File: config.mk
export PLATFORM = asap7
export DESIGN_NAME = multicycle_control_flat
export DESIGN_NICKNAME = d
export VERILOG_FILES = /design/src/rtl/multicycle_control_if.sv /design/src/rtl/multicycle_control.sv /design/src/flat_wrapper.sv
export SDC_FILE = /design/constraint.sdc
export NUM_CORES = 1
export LEC_CHECK = 0
export BUFFER_PORTS_ARGS = -buffer_cell BUFx4_ASAP7_75t_R
export CAP_MARGIN = 20
export CORE_ASPECT_RATIO = 1.2
export CORE_MARGIN = 1.2
export CORE_UTILIZATION = 50
export CORNER = BC
export CTS_BUF_LIST = BUFx16f_ASAP7_75t_R
export CTS_CLUSTER_SIZE = 20
export DETAILED_ROUTE_END_ITERATION = 12
export PLACE_DENSITY = 0.86
export SLEW_MARGIN = 5
export SYNTH_ARGS = -nofsm -noshare
export SYNTH_HDL_FRONTEND = slang
export SYNTH_SLANG_ARGS = --single-unit
File: constraint.sdc
# times in ps, capacitances in fF
create_clock -name clock -period 220 [get_ports clock]
set_clock_uncertainty 5 [all_clocks]
set_input_delay 44 -clock clock [delete_from_list [all_inputs] [get_ports clock]]
set_output_delay 44 -clock clock [all_outputs]
set_load 1 [all_outputs]
File: src/rtl/multicycle_control_if.sv
// Control/status bundle between the multicycle datapath and its sequencing FSM.
// The datapath side (master) supplies instruction and handshake inputs; the controller (slave) drives strobes.
interface multicycle_control_if;
  localparam int unsigned OPC_W = 4;
  localparam int unsigned SEL_W = 2;

  logic             run;
  logic [OPC_W-1:0] opcode;
  logic             zero;
  logic             mem_ready;

  logic             pc_write;
  logic             pc_write_cond;
  logic [SEL_W-1:0] pc_src;
  logic             iord;
  logic             mem_read;
  logic             mem_write;
  logic             ir_write;
  logic             reg_write;
  logic [SEL_W-1:0] reg_dst;
  logic [SEL_W-1:0] mem_to_reg;
  logic             alu_src_a;
  logic [SEL_W-1:0] alu_src_b;
  logic [OPC_W-1:0] alu_op;
  logic             instr_done;
  logic             fault;
  logic [OPC_W-1:0] state;

  modport master (
    output run, opcode, zero, mem_ready,
    input  pc_write, pc_write_cond, pc_src, iord, mem_read, mem_write, ir_write,
           reg_write, reg_dst, mem_to_reg, alu_src_a, alu_src_b, alu_op,
           instr_done, fault, state
  );

  modport slave (
    input  run, opcode, zero, mem_ready,
    output pc_write, pc_write_cond, pc_src, iord, mem_read, mem_write, ir_write,
           reg_write, reg_dst, mem_to_reg, alu_src_a, alu_src_b, alu_op,
           instr_done, fault, state
  );
endinterface

File: src/rtl/multicycle_control.sv
// Sequencing FSM for the 16-bit multicycle datapath: fetch, decode, execute, memory, write-back,
// with a bounded memory wait that falls into a sticky fault state on timeout.
module multicycle_control #(
  parameter int unsigned MEM_WAIT_MAX = 15
) (
  input logic                  clock,
  input logic                  reset_n,
  multicycle_control_if.slave  bus
);
  localparam int unsigned CNT_W = 8;
  localparam int unsigned OPC_W = 4;
  localparam int unsigned SEL_W = 2;

  typedef enum logic [3:0] {
    S_IDLE   = 4'd0,
    S_FETCH  = 4'd1,
    S_DECODE = 4'd2,
    S_EXEC_R = 4'd3,
    S_EXEC_I = 4'd4,
    S_BRANCH = 4'd5,
    S_JUMP   = 4'd6,
    S_JAL    = 4'd7,
    S_JR     = 4'd8,
    S_ADDR   = 4'd9,
    S_MEM_RD = 4'd10,
    S_MEM_WR = 4'd11,
    S_WB_ALU = 4'd12,
    S_WB_MEM = 4'd13,
    S_FAULT  = 4'd15
  } state_t;

  state_t           r_state;
  state_t           w_next;
  logic [CNT_W-1:0] r_wait_cnt;
  logic             w_is_wait;
  logic             w_timeout;

  logic             w_pc_write;
  logic             w_pc_write_cond;
  logic [SEL_W-1:0] w_pc_src;
  logic             w_iord;
  logic             w_mem_read;
  logic             w_mem_write;
  logic             w_ir_write;
  logic             w_reg_write;
  logic [SEL_W-1:0] w_reg_dst;
  logic [SEL_W-1:0] w_mem_to_reg;
  logic             w_alu_src_a;
  logic [SEL_W-1:0] w_alu_src_b;
  logic [OPC_W-1:0] w_alu_op;
  logic             w_instr_done;
  logic             w_fault;

  always_ff @(posedge clock or negedge reset_n) begin
    if (!reset_n) r_state <= S_IDLE;
    else          r_state <= w_next;
  end

  // Any state change re-arms the counter, so it restarts on every entry to a wait state.
  always_ff @(posedge clock or negedge reset_n) begin
    if (!reset_n)                          r_wait_cnt <= '0;
    else if (w_next != r_state)            r_wait_cnt <= '0;
    else if (w_is_wait && !bus.mem_ready)  r_wait_cnt <= r_wait_cnt + CNT_W'(1);
  end

  assign w_is_wait = (r_state == S_FETCH) || (r_state == S_MEM_RD) || (r_state == S_MEM_WR);
  assign w_timeout = (r_wait_cnt == CNT_W'(MEM_WAIT_MAX)) && !bus.mem_ready;

  always_comb begin
    w_next          = r_state;
    w_pc_write      = 1'b0;
    w_pc_write_cond = 1'b0;
    w_pc_src        = '0;
    w_iord          = 1'b0;
    w_mem_read      = 1'b0;
    w_mem_write     = 1'b0;
    w_ir_write      = 1'b0;
    w_reg_write     = 1'b0;
    w_reg_dst       = '0;
    w_mem_to_reg    = '0;
    w_alu_src_a     = 1'b0;
    w_alu_src_b     = '0;
    w_alu_op        = '0;
    w_instr_done    = 1'b0;
    w_fault         = 1'b0;
    case (r_state)
      S_IDLE: if (bus.run) w_next = S_FETCH;
      S_FETCH: begin
        w_mem_read  = 1'b1;
        w_alu_src_b = 2'd1;
        if (bus.mem_ready) begin
          w_ir_write = 1'b1;
          w_pc_write = 1'b1;
          w_next     = S_DECODE;
        end else if (w_timeout) begin
          w_next = S_FAULT;
        end
      end
      S_DECODE: begin
        w_alu_src_b = 2'd2;
        case (bus.opcode)
          4'd1:       w_next = S_EXEC_I;
          4'd3, 4'd4: w_next = S_BRANCH;
          4'd5:       w_next = S_JUMP;
          4'd6:       w_next = S_JAL;
          4'd7:       w_next = S_JR;
          4'd8, 4'd15: w_next = S_ADDR;
          default:    w_next = S_EXEC_R;
        endcase
      end
      S_EXEC_R: begin
        w_alu_src_a = 1'b1;
        w_alu_src_b = (bus.opcode >= 4'd11 && bus.opcode <= 4'd13) ? 2'd3 : 2'd0;
        w_alu_op    = bus.opcode;
        w_next      = S_WB_ALU;
      end
      S_EXEC_I: begin
        w_alu_src_a = 1'b1;
        w_alu_src_b = 2'd2;
        w_alu_op    = bus.opcode;
        w_next      = S_WB_ALU;
      end
      S_WB_ALU: begin
        w_reg_write  = 1'b1;
        w_reg_dst    = (bus.opcode == 4'd1) ? 2'd0 : 2'd1;
        w_instr_done = 1'b1;
        w_next       = S_FETCH;
      end
      S_BRANCH: begin
        w_alu_src_a     = 1'b1;
        w_alu_op        = bus.opcode;
        w_pc_src        = 2'd1;
        w_pc_write_cond = (bus.opcode == 4'd3) ? bus.zero : !bus.zero;
        w_instr_done    = 1'b1;
        w_next          = S_FETCH;
      end
      S_JUMP: begin
        w_pc_write   = 1'b1;
        w_pc_src     = 2'd2;
        w_instr_done = 1'b1;
        w_next       = S_FETCH;
      end
      S_JAL: begin
        w_pc_write   = 1'b1;
        w_pc_src     = 2'd2;
        w_reg_write  = 1'b1;
        w_reg_dst    = 2'd2;
        w_mem_to_reg = 2'd2;
        w_instr_done = 1'b1;
        w_next       = S_FETCH;
      end
      S_JR: begin
        w_pc_write   = 1'b1;
        w_pc_src     = 2'd3;
        w_instr_done = 1'b1;
        w_next       = S_FETCH;
      end
      S_ADDR: begin
        w_alu_src_a = 1'b1;
        w_alu_src_b = 2'd2;
        w_alu_op    = bus.opcode;
        w_next      = (bus.opcode == 4'd15) ? S_MEM_WR : S_MEM_RD;
      end
      S_MEM_RD: begin
        w_iord     = 1'b1;
        w_mem_read = 1'b1;
        if (bus.mem_ready)  w_next = S_WB_MEM;
        else if (w_timeout) w_next = S_FAULT;
      end
      S_MEM_WR: begin
        w_iord      = 1'b1;
        w_mem_write = 1'b1;
        if (bus.mem_ready) begin
          w_instr_done = 1'b1;
          w_next       = S_FETCH;
        end else if (w_timeout) begin
          w_next = S_FAULT;
        end
      end
      S_WB_MEM: begin
        w_reg_write  = 1'b1;
        w_mem_to_reg = 2'd1;
        w_instr_done = 1'b1;
        w_next       = S_FETCH;
      end
      S_FAULT: w_fault = 1'b1;
      default: w_next = S_IDLE;
    endcase
  end

  assign bus.pc_write      = w_pc_write;
  assign bus.pc_write_cond = w_pc_write_cond;
  assign bus.pc_src        = w_pc_src;
  assign bus.iord          = w_iord;
  assign bus.mem_read      = w_mem_read;
  assign bus.mem_write     = w_mem_write;
  assign bus.ir_write      = w_ir_write;
  assign bus.reg_write     = w_reg_write;
  assign bus.reg_dst       = w_reg_dst;
  assign bus.mem_to_reg    = w_mem_to_reg;
  assign bus.alu_src_a     = w_alu_src_a;
  assign bus.alu_src_b     = w_alu_src_b;
  assign bus.alu_op        = w_alu_op;
  assign bus.instr_done    = w_instr_done;
  assign bus.fault         = w_fault;
  assign bus.state         = r_state;
endmodule
File: src/flat_wrapper.sv
// flat-port wrapper written by rule: the top's interface ports become plain ports
module multicycle_control_flat 
#(
  parameter int unsigned MEM_WAIT_MAX = 15
)
  (clock, reset_n, bus_run, bus_opcode, bus_zero, bus_mem_ready, bus_pc_write, bus_pc_write_cond, bus_pc_src, bus_iord, bus_mem_read, bus_mem_write, bus_ir_write, bus_reg_write, bus_reg_dst, bus_mem_to_reg, bus_alu_src_a, bus_alu_src_b, bus_alu_op, bus_instr_done, bus_fault, bus_state);
  multicycle_control_if bus_i ();
  input logic clock;
  input logic reset_n;
  input wire logic [$bits(bus_i.run)-1:0] bus_run;
  input wire logic [$bits(bus_i.opcode)-1:0] bus_opcode;
  input wire logic [$bits(bus_i.zero)-1:0] bus_zero;
  input wire logic [$bits(bus_i.mem_ready)-1:0] bus_mem_ready;
  output wire logic [$bits(bus_i.pc_write)-1:0] bus_pc_write;
  output wire logic [$bits(bus_i.pc_write_cond)-1:0] bus_pc_write_cond;
  output wire logic [$bits(bus_i.pc_src)-1:0] bus_pc_src;
  output wire logic [$bits(bus_i.iord)-1:0] bus_iord;
  output wire logic [$bits(bus_i.mem_read)-1:0] bus_mem_read;
  output wire logic [$bits(bus_i.mem_write)-1:0] bus_mem_write;
  output wire logic [$bits(bus_i.ir_write)-1:0] bus_ir_write;
  output wire logic [$bits(bus_i.reg_write)-1:0] bus_reg_write;
  output wire logic [$bits(bus_i.reg_dst)-1:0] bus_reg_dst;
  output wire logic [$bits(bus_i.mem_to_reg)-1:0] bus_mem_to_reg;
  output wire logic [$bits(bus_i.alu_src_a)-1:0] bus_alu_src_a;
  output wire logic [$bits(bus_i.alu_src_b)-1:0] bus_alu_src_b;
  output wire logic [$bits(bus_i.alu_op)-1:0] bus_alu_op;
  output wire logic [$bits(bus_i.instr_done)-1:0] bus_instr_done;
  output wire logic [$bits(bus_i.fault)-1:0] bus_fault;
  output wire logic [$bits(bus_i.state)-1:0] bus_state;
  assign bus_i.run = bus_run;
  assign bus_i.opcode = bus_opcode;
  assign bus_i.zero = bus_zero;
  assign bus_i.mem_ready = bus_mem_ready;
  assign bus_pc_write = bus_i.pc_write;
  assign bus_pc_write_cond = bus_i.pc_write_cond;
  assign bus_pc_src = bus_i.pc_src;
  assign bus_iord = bus_i.iord;
  assign bus_mem_read = bus_i.mem_read;
  assign bus_mem_write = bus_i.mem_write;
  assign bus_ir_write = bus_i.ir_write;
  assign bus_reg_write = bus_i.reg_write;
  assign bus_reg_dst = bus_i.reg_dst;
  assign bus_mem_to_reg = bus_i.mem_to_reg;
  assign bus_alu_src_a = bus_i.alu_src_a;
  assign bus_alu_src_b = bus_i.alu_src_b;
  assign bus_alu_op = bus_i.alu_op;
  assign bus_instr_done = bus_i.instr_done;
  assign bus_fault = bus_i.fault;
  assign bus_state = bus_i.state;
  multicycle_control #(.MEM_WAIT_MAX(MEM_WAIT_MAX)) u_core (.clock(clock), .reset_n(reset_n), .bus(bus_i));
endmodule
==> summary.txt, run 1 <==
Yosys
  • Compound-gate portion of the synthesized area: 24.3%
  • Main combinational cell family by area after synthesis: simple AND/OR/NAND/NOR gates
  • Post-synthesis adder-cell area fraction: 0%
  • Sequential share of the synthesized area: 22.2%
  • Synthesized area: 20.5 sq um
  • Cell taking the most area after synthesis: DFFASRHQNx1
  • Count of cell types in the netlist: 34
  • Yosys warning total: 1
  • Post-synthesis simple-gate area fraction: 35.0%
  • Xor and xnor area share after synthesis: 5.48%
  • #FFs+latches synth: 12
  • Gate Count Post-Synth: 174
  • Synth top area cells: DFFASRHQNx1 (22%), AND2x2 (8.1%), AND3x1 (7.7%)
  • Top cell type's share of synthesized area: 22.2%
  • Synth Area per Inst: 0.118 sq um

Setup path
  • Crit-path leading delay family: flip-flops
  • Critical path's slowest cell: DFFASRHQNx1
  • Crit-path cells: BUFx6f > NOR2x2 > AND2x4 > AO21x1 > AO21x2 > AND2x4 > BUFx6f
  • CP bufs+invs: 2
  • Crit path largest cell delay: 45 ps
  • Worst EP required: 171 ps
  • Worst Setup End Kind: primary output
  • CP max FO: 6
  • CP arrival: 185 ps
  • WS Path Type: reg2out
  • CP Launch Type: register

Layout
  • Final Util: 79.0%
  • Final std cells w/o fill: 298
  • Area grow syn2layout: 50.3%
  • Reg area: 4.55 sq um
  • Fraction of layout cells with a size suffix above 1: 56.0%
  • Ant diodes: 0
  • Fillers: 149
  • Commonest cells after routing, fill and taps aside: BUFx4 (25), BUFx3 (25), BUFx6f (22)
  • Area of the multi-input gates: 14.0 sq um
  • Layout Nets: 258

Routing
  • Pre-antenna DRT Iters: 4
  • Routed WL: 595 microns
  • Remaining antenna violation count after routing: 0
  • Vias: 2,030
  • Iteration-0 DRC Markers: 49
  • Routed length per instance: 2.00 microns
  • Vias per std cell: 6.81
  • # DRC: 0

Global route
  • Pin count of the biggest net entering global routing: 13
  • Overall routing resource usage: 8.55%
  • Vias in the first global route: 1,810
  • GR Overflow Total: 0
  • First-pass GRT wire length: 860 microns

Timing
  • Fmax: 4280 MHz
  • Hold Vio Cnt, Final: 0
  • Slew @ Worst Pin: 40.5 ps
  • Fin crit period: 234 ps
  • Setup violations, final: 20
  • Final worst-path cycle share: 106%
  • Slew Viols, Final: 0
  • WHS: 14.4 ps
  • Final worst slack: -13.6 ps
  • Unrepaired setup endpoints after global routing: true
  • Slew headroom: 87.3%

Floorplan
  • Die X: 8.24 microns
  • Core area: 39.0 sq um
  • Row cnt: 25
  • # IOs: 35
  • Die area: 77.6 sq um
  • Die Y: 9.41 microns
  • Initial core utilization: 52.5%

CTS
  • CTS root buf: BUFx16f
  • Maximum buffer depth of the clock tree: 2
  • Clock Pin Slew Worst Setup and Hold Paths: 7 ps
  • # clock sinks: 12
  • Clock Latency Late Sink: 27 ps
  • Number of levels in the clock H-tree: 1
  • Num CTS Buffers: 3
  • CTS tree: done

Placement
  • Placed cell count: 271
  • Detailed placer's ending HPWL: 370 microns
  • RePlAce Congestion: 0.524
  • Port Buf Inserts: 34
  • Pre-CTS setup slack: 4.68 ps

Power
  • PwrDens: 38,600 nW/um^2
  • Final total power: 1190 uW
  • P_leak: 0.0215 uW
  • Max IR drop VDD: 25,200 uV

Outcome
  • Outcome: finished, violations left
  • Failing checks: negative setup slack

Worst hold path
  • Worst Hold Class: in2async

Flow run
  • Max-cap violations: 0
## worst paths after layout
kind	slack, ps	startpoint	cells after the start	end
worst min-delay path	14	reset_n	1	u_core.r_wait_cnt[6]
worst max-delay path	-14	u_core.bus.state[1]	7	bus_alu_op[3]
min in group clock	49	bus_mem_ready	3	u_core.bus.state[0]
worst min register to register	51	u_core.r_wait_cnt[3]	2	u_core.r_wait_cnt[3]
max in group asynchronous	186	reset_n	1	u_core.bus.state[1]
worst max register to register	-13	u_core.bus.state[2]	9	u_core.r_wait_cnt[4]
## layer usage
layer,up-vias,global-route usage (%),wire [microns]
M1,748,-,-
M2,1076,16.8,177
M3,180,19.5,320
M4,26,2.51,76
M5,0,2.03,20
M6,0,0,0
M7,-,0,0
## registers in the layout (all words and copies together), names as in the netlist
register	count
u_core.bus.state	4
u_core.r_wait_cnt	8
## cell families after synthesis
logic type / count (synthesis)
buf+inv: 34
xor+xnor: 7
compound gates: 42
flops: 12
other cells: 1
simple gates: 78
## where the power goes
part / leakage (uW) / total (uW) / internal [uW] / switching, uW
Sequential: 0.00124 / 88.7 / 78.1 / 10.6
Combinational: 0.0193 / 936 / 523 / 413
Clock: 0.00101 / 165 / 125 / 39.6
Total: 0.0215 / 1190 / 727 / 463
## cells in the mapped netlist
cell and number:
AND2x2 19, AND3x1 18, AO21x1 14, AND4x1 13
INVx1 13, DFFASRHQNx1 12, NOR2x1 11, BUFx2 10
OA21x2 8, OA211x2 6, XNOR2x2 6, OAI21x1 5
BUFx6f 4, OR2x2 4, OR4x1 4, AND5x1 3
NAND2x1 3, AO211x2 2, BUFx3 2, INVx2 2
OR3x1 2, AO221x1 1, AO31x2 1, AO32x1 1
AOI21x1 1, AOI221x1 1, BUFx12f 1, INVx3 1
INVx5 1, OA221x2 1, OA33x2 1, OR3x2 1
TIEHIx1 1, XOR2x2 1
## repair_timing
item / 4_1_cts / 5_1_grt
hold buffers: 0 / 0
cloned: 0 / 1
pin swaps: 7 / 14
endpoints found under the setup margin: 13 / 21
gates resized for setup: 28 / 19
setup buffers: 18 / 5
## layout make-up
type                            count  area share, %
Tie cell                           12           1.70
Tap cell                           50           4.73
Clock buffer                        3           3.12
Sequential cell                    12           14.8
Inverter                           17           2.84
Multi-Input combinational cell    127           45.5
Timing Repair Buffer               76           27.2
Clock inverter                      1          0.189
## through the flow
step / TNS (ps) / area (sq um)
after floorplan: 0 / 21.1
after global placement: 0 / 26.1
after detailed placement: 0 / 26.1
after CTS: -95.0 / 29.6
after global routing: -288 / 30.8
final: -189 / 30.8
(Power assumes the default switching activity.)
==> inputs of run 2 (changes only) <==
--- a/config.mk
+++ b/config.mk
@@ -15,6 +15,7 @@
 export CTS_CLUSTER_SIZE = 20
 export DETAILED_ROUTE_END_ITERATION = 12
 export PLACE_DENSITY = 0.86
+export SETUP_SLACK_MARGIN = 50.0
 export SLEW_MARGIN = 5
 export SYNTH_ARGS = -nofsm -noshare
 export SYNTH_HDL_FRONTEND = slang
==> summary.txt, run 2 (same netlist as run 1, synthesis figures left out) <==
Timing
  • Setup violations, final: 18 (-10%)
  • Slew @ Worst Pin: 41.4 ps (+0.914 ps)
  • Unrepaired setup endpoints after global routing: true
  • Slew Viols, Final: 0 (unchanged)
  • Final worst-path cycle share: 105% (-0.94 points)
  • Fmax: 4320 MHz (+0.90%)
  • Hold Vio Cnt, Final: 0 (unchanged)
  • WHS: 14.5 ps (+0.122 ps)
  • Setup TNS: -141 ps (+47.8 ps)
  • Final worst slack: -11.5 ps (+2.08 ps)
  • Fin crit period: 231 ps (-2.08 ps)
  • Slew headroom: 87.1% (-0.29 points)

Outcome
  • Outcome: finished, violations left
  • Failing checks: negative setup slack

CTS
  • # clock sinks: 12 (unchanged)
  • Number of levels in the clock H-tree: 1 (unchanged)
  • Num CTS Buffers: 3 (unchanged)
  • Hold buffer count at cts: 0 (unchanged)
  • Clock Pin Slew Worst Setup and Hold Paths: 7 ps (about the same)
  • CTS tree: done
  • Maximum buffer depth of the clock tree: 2 (unchanged)
  • Clock Latency Late Sink: 28 ps (about the same)
  • CTS root buf: BUFx16f

Worst hold path
  • Worst Hold Class: in2async

Layout
  • Layout Nets: 256 (-0.78%)
  • Area grow syn2layout: 50.7%
  • Max reg flops: 8 (unchanged)
  • Final std cells w/o fill: 296 (-0.67%)
  • Fraction of layout cells with a size suffix above 1: 57.7% (+1.7 points)
  • Ant diodes: 0 (unchanged)
  • Most common cell after layout, fill and taps aside: BUFx4
  • Commonest cells after routing, fill and taps aside: BUFx4 (24), BUFx3 (23), BUFx6f (21)
  • Fillers: 160 (+7.4%)
  • Reg with most FFs: u_core.r_wait_cnt

Floorplan
  • # IOs: 35 (unchanged)
  • Core area: 39.0 sq um (unchanged)
  • Row cnt: 25 (unchanged)
  • Initial core utilization: 52.5% (unchanged)
  • Die X: 8.24 microns (unchanged)
  • Die area: 77.6 sq um (unchanged)
  • Die Y: 9.41 microns (unchanged)

Placement
  • Placed cell count: 272 (+0.37%)
  • Detailed placer's ending HPWL: 375 microns (+1.6%)
  • Port Buf Inserts: 34 (unchanged)
  • RePlAce Congestion: 0.534 (+2.0%)

Routing
  • Top sig layer: M5
  • Routed WL: 596 microns (+0.17%)
  • # DRC: 0 (unchanged)
  • Remaining antenna violation count after routing: 0 (unchanged)
  • Pre-antenna DRT Iters: 2 (-2)
  • M3 WL post-DR: 337 microns (+5.3%)
  • Routed length per instance: 2.01 microns (+0.84%)
  • Vias per std cell: 6.86 (+0.77%)
  • Iteration-0 DRC Markers: 28 (-43%)
  • Vias: 2,032 (+0.099%)
  • WL M2: 174 microns (-1.7%)
  • M4 Wirelength: 63 microns (-17%)

Power
  • Max IR drop VDD: 20,800 uV (-17%)
  • PwrDens: 38,300 nW/um^2 (-0.89%)
  • P_leak: 0.0214 uW (-0.48%)
  • Final total power: 1180 uW (-0.61%)

Setup path
  • Internal reg-to-reg setup slack: -11 ps (+2 ps)
  • CP arrival: 182 ps (-2 ps)
  • Worst Setup End Kind: primary output
  • CP Launch Type: register
  • Worst reg2reg path depth: 8 (-1)
  • CP max FO: 7 (+1)
  • RR Startpoint: u_core.bus.state[1]
  • WS Path Type: reg2out
  • Crit Reg-Reg Endpoint: u_core.r_wait_cnt[3]
  • Worst EP required: 171 ps (about the same)

Flow run
  • Max-cap violations: 0 (unchanged)

Global route
  • Pin count of the biggest net entering global routing: 13 (unchanged)
  • Overall routing resource usage: 8.82% (+0.27 points)
  • GR Overflow Total: 0 (unchanged)
  • Vias in the first global route: 1,833 (+1.3%)
  • First-pass GRT wire length: 868 microns (+0.93%)
-- run 2: cell types whose count changed in the layout (fill, tap and decap cells not counted), moves of 2 or more --
cell / change
AND3x1: -3
INVx1: -3
INVx2: +2
BUFx3: -2
AND3x4: +3
AND2x4: -4
AND2x2: +4
-- run 2: worst max path at each step --
stage / from / end / slack, ps / depth (start not counted)
5_1_grt: u_core.bus.state[0] / bus_alu_op[1] / -15 / 7
3_3_place_gp: bus_mem_ready / u_core.r_wait_cnt[4] / 6 / 7
4_1_cts: u_core.bus.state[1] / bus_alu_op[1] / -9 / 7
3_5_place_dp: u_core.bus.state[2] / u_core.r_wait_cnt[3] / 2 / 7
6_report: u_core.bus.state[1] / bus_reg_write / -11 / 7
2_1_floorplan: u_core.bus.state[1] / u_core.r_wait_cnt[7] / 2 / 7
-- run 2: final cells by class --
cell class | count | area, sq um | area share (%)
Inverter | 17 | 0.948 | 3.07
Tap cell | 50 | 1.46 | 4.72
Tie cell | 12 | 0.525 | 1.70
Clock buffer | 3 | 0.962 | 3.12
Multi-Input combinational cell | 127 | 14.1 | 45.5
Clock inverter | 1 | 0.0583 | 0.189
Timing Repair Buffer | 74 | 8.33 | 27.0
Sequential cell | 12 | 4.55 | 14.7
-- run 2: metrics by stage --
step,utilization (%),worst slack (ps),instance area [sq um]
after floorplan,-,2.16,21.3
after global placement,67.7,6.02,26.4
after detailed placement,67.7,2.26,26.4
after CTS,76.6,-9.11,29.9
after global routing,79.2,-15.3,30.9
final,79.2,-11.5,30.9
-- run 2: critical path: stages, from the launching register on --
cell	delay, ps
DFFASRHQNx1	44
BUFx6f	18
NOR2x2	8
BUFx3	19
AND2x2	17
AO21x1	15
AND2x2	14
BUFx4	18
-- run 2: metal layers --
layer	global-route usage [%]	up-vias
M7	0	-
M6	0	0
M5	2.58	0
M4	2.35	23
M3	20.5	168
M2	16.7	1097
M1	-	744
-- run 2: repair_timing --
item | in CTS | in global routing
setup endpoints to repair | 38 | 38
setup buffers | 15 | 3
gates resized for setup | 32 | 14
pin swaps | 14 | 9
gates cloned | 1 | 1
-- run 2: power by group --
group / switching [uW] / total [uW] / internal, uW
Sequential: 10.4 / 88.6 / 78.1
Clock: 41.4 / 167 / 125
Combinational: 411 / 927 / 516
==> inputs of run 3 (changes only) <==
--- a/config.mk
+++ b/config.mk
@@ -11,7 +11,6 @@
 export CORE_MARGIN = 1.2
 export CORE_UTILIZATION = 50
 export CORNER = BC
-export CTS_BUF_LIST = BUFx16f_ASAP7_75t_R
 export CTS_CLUSTER_SIZE = 20
 export DETAILED_ROUTE_END_ITERATION = 12
 export PLACE_DENSITY = 0.86
==> summary.txt, run 3 (same netlist as run 1, synthesis figures left out) <==
Setup path
  • Worst Setup End Kind: primary output
  • CP bufs+invs: 3 (unchanged)
  • Worst EP required: 171 ps (about the same)
  • Crit-path cells: BUFx6f > AND2x2 > BUFx3 > AND3x1 > OR2x2 > BUFx4
  • WS Path Type: reg2out
  • CP arrival: 190 ps (+7 ps)
  • Crit path largest cell delay: 48 ps (+3 ps)
  • RR Startpoint: u_core.bus.state[1]
  • Crit path launch: u_core.bus.state[2]
  • Critical path's slowest cell: DFFASRHQNx1
  • CP Launch Type: register
  • CP max FO: 7 (unchanged)
  • Crit-path leading delay family: simple AND/OR/NAND/NOR gates

Outcome
  • Failing checks: negative setup slack
  • Outcome: finished, violations left

Floorplan
  • Initial core utilization: 52.5% (unchanged)
  • Die X: 8.24 microns (unchanged)
  • # IOs: 35 (unchanged)
  • Die Y: 9.41 microns (unchanged)
  • Row cnt: 25 (unchanged)
  • Die area: 77.6 sq um (unchanged)
  • Core area: 39.0 sq um (unchanged)

Routing
  • Vias: 1,966 (-3.2%)
  • Pre-antenna DRT Iters: 4 (+2)
  • # DRC: 0 (unchanged)
  • Vias per std cell: 6.64 (-3.2%)
  • Routed length per instance: 1.90 microns (-5.5%)
  • M4 Wirelength: 59 microns (-6.3%)
  • WL M2: 171 microns (-1.7%)
  • M3 WL post-DR: 317 microns (-5.9%)
  • Iteration-0 DRC Markers: 81 (+190%)
  • Routed WL: 563 microns (-5.5%)
  • Remaining antenna violation count after routing: 0 (unchanged)

Power
  • P_leak: 0.0207 uW (-3.5%)
  • Max IR drop VDD: 18,200 uV (-13%)
  • PwrDens: 35,700 nW/um^2 (-6.8%)

Global route
  • GR peak layer: M3
  • Grt M3 use: 19.0% (-1.5 points)
  • First-pass GRT wire length: 819 microns (-5.6%)
  • Vias in the first global route: 1,803 (-1.6%)
  • M4 Usage GRT: 2.41% (+0.053 points)
  • Overall routing resource usage: 8.10% (-0.72 points)
  • GR Overflow Total: 0 (unchanged)
  • M2 Use GR: 15.3% (-1.4 points)
  • Pin count of the biggest net entering global routing: 13 (unchanged)

CTS
  • Maximum buffer depth of the clock tree: 2 (unchanged)
  • # clock sinks: 12 (unchanged)
  • CTS root buf: BUFx2
  • Num CTS Buffers: 3 (unchanged)
  • Clock Pin Slew Worst Setup and Hold Paths: 18 ps (+11 ps)
  • CTS tree: done
  • Clock Latency Late Sink: 30 ps (+3 ps)
  • Number of levels in the clock H-tree: 1 (unchanged)

Placement
  • Detailed placer's ending HPWL: 375 microns (unchanged)
  • Port Buf Inserts: 34 (unchanged)
  • RePlAce Congestion: 0.534 (unchanged)
  • Pre-CTS setup slack: 2.26 ps (unchanged)
  • Placed cell count: 272 (unchanged)

Layout
  • Final std cells w/o fill: 296 (unchanged)
  • Fraction of layout cells with a size suffix above 1: 57.3% (-0.41 points)
  • Area of the multi-input gates: 14.0 sq um (-0.41%)
  • Commonest cells after routing, fill and taps aside: BUFx6f (28), BUFx3 (21), BUFx4 (19)
  • Fillers: 174 (+8.8%)
  • Max reg flops: 8 (unchanged)
  • Layout Nets: 256 (unchanged)
  • Area grow syn2layout: 48.5%
  • Reg with most FFs: u_core.r_wait_cnt
  • Most common cell after layout, fill and taps aside: BUFx6f
  • Reg area: 4.55 sq um (unchanged)
  • Ant diodes: 0 (unchanged)

Timing
  • Fin crit period: 239 ps (+7.44 ps)
  • Slew @ Worst Pin: 39.4 ps (-1.95 ps)
  • Slew headroom: 87.7% (+0.61 points)
  • Final worst slack: -18.9 ps (-7.44 ps)
  • Hold Vio Cnt, Final: 0 (unchanged)
  • Slew Viols, Final: 0 (unchanged)
  • Fmax: 4190 MHz (-3.1%)
  • Final worst-path cycle share: 109% (+3.4 points)
  • Unrepaired setup endpoints after global routing: true
  • Setup violations, final: 24 (+6)

Flow run
  • Max-cap violations: 0 (unchanged)

Worst hold path
  • Worst Hold Class: in2async
==> run 3: changes by cell type in the layout (fill, tap and decap cells not counted), sizes merged <==
cell and change:
BUF +1, INV -1
==> run 3: final timing paths <==
kind,endpoint,slack (ps),depth (start not counted)
setup / recovery,bus_pc_write,-19,6
hold / removal,u_core.r_wait_cnt[6],6,1
setup reg to reg,u_core.r_wait_cnt[3],-14,8
hold reg to reg,u_core.r_wait_cnt[1],51,2
max in group asynchronous,u_core.r_wait_cnt[1],191,1
min in group clock,u_core.bus.state[0],44,3
==> run 3: area by class of cell <==
type / instances / area share (%)
tap: 50 / 4.79
timing repair buffer: 74 / 28.0
inverter: 17 / 3.26
tie: 12 / 1.72
clock buffer: 4 / 1.29
sequential: 12 / 14.9
multi-input combinational: 127 / 46.0
==> run 3: layer usage <==
| metal | share of wire [%] | up-vias |
|---|---|---|
| M1 | - | 744 |
| M2 | 30 | 1057 |
| M3 | 56 | 139 |
| M4 | 10 | 26 |
| M5 | 2.5 | 0 |
| M6 | 0 | 0 |
| M7 | 0 | - |
==> run 3: what timing repair did <==
action,in CTS,in global routing
pin swaps,10,6
setup endpoints to repair,38,38
hold endpoints to repair,0,0
hold buffers,0,0
gates cloned,1,0
setup buffers,14,5
gates resized for setup,40,18
==> run 3: power by group <==
group | leakage, uW | internal [uW] | switching, uW
clock network | 0.000283 | 38.7 | 28.4
logic | 0.0191 | 521 | 410
registers | 0.00124 | 77.2 | 10.3
total | 0.0207 | 637 | 448
==> run 3: through the flow <==
stage,power (uW),area [sq um],hold slack (ps),TNS (ps),util (%)
2_1_floorplan,628,21.3,22.1,0,-
3_5_place_dp,814,26.4,48.5,0,67.7
6_report,1090,30.4,6.47,-238,78.0
5_1_grt,1110,30.4,5.84,-329,78.0
4_1_cts,1020,29.3,6.61,-182,75.1
3_3_place_gp,809,26.4,48.6,0,67.7
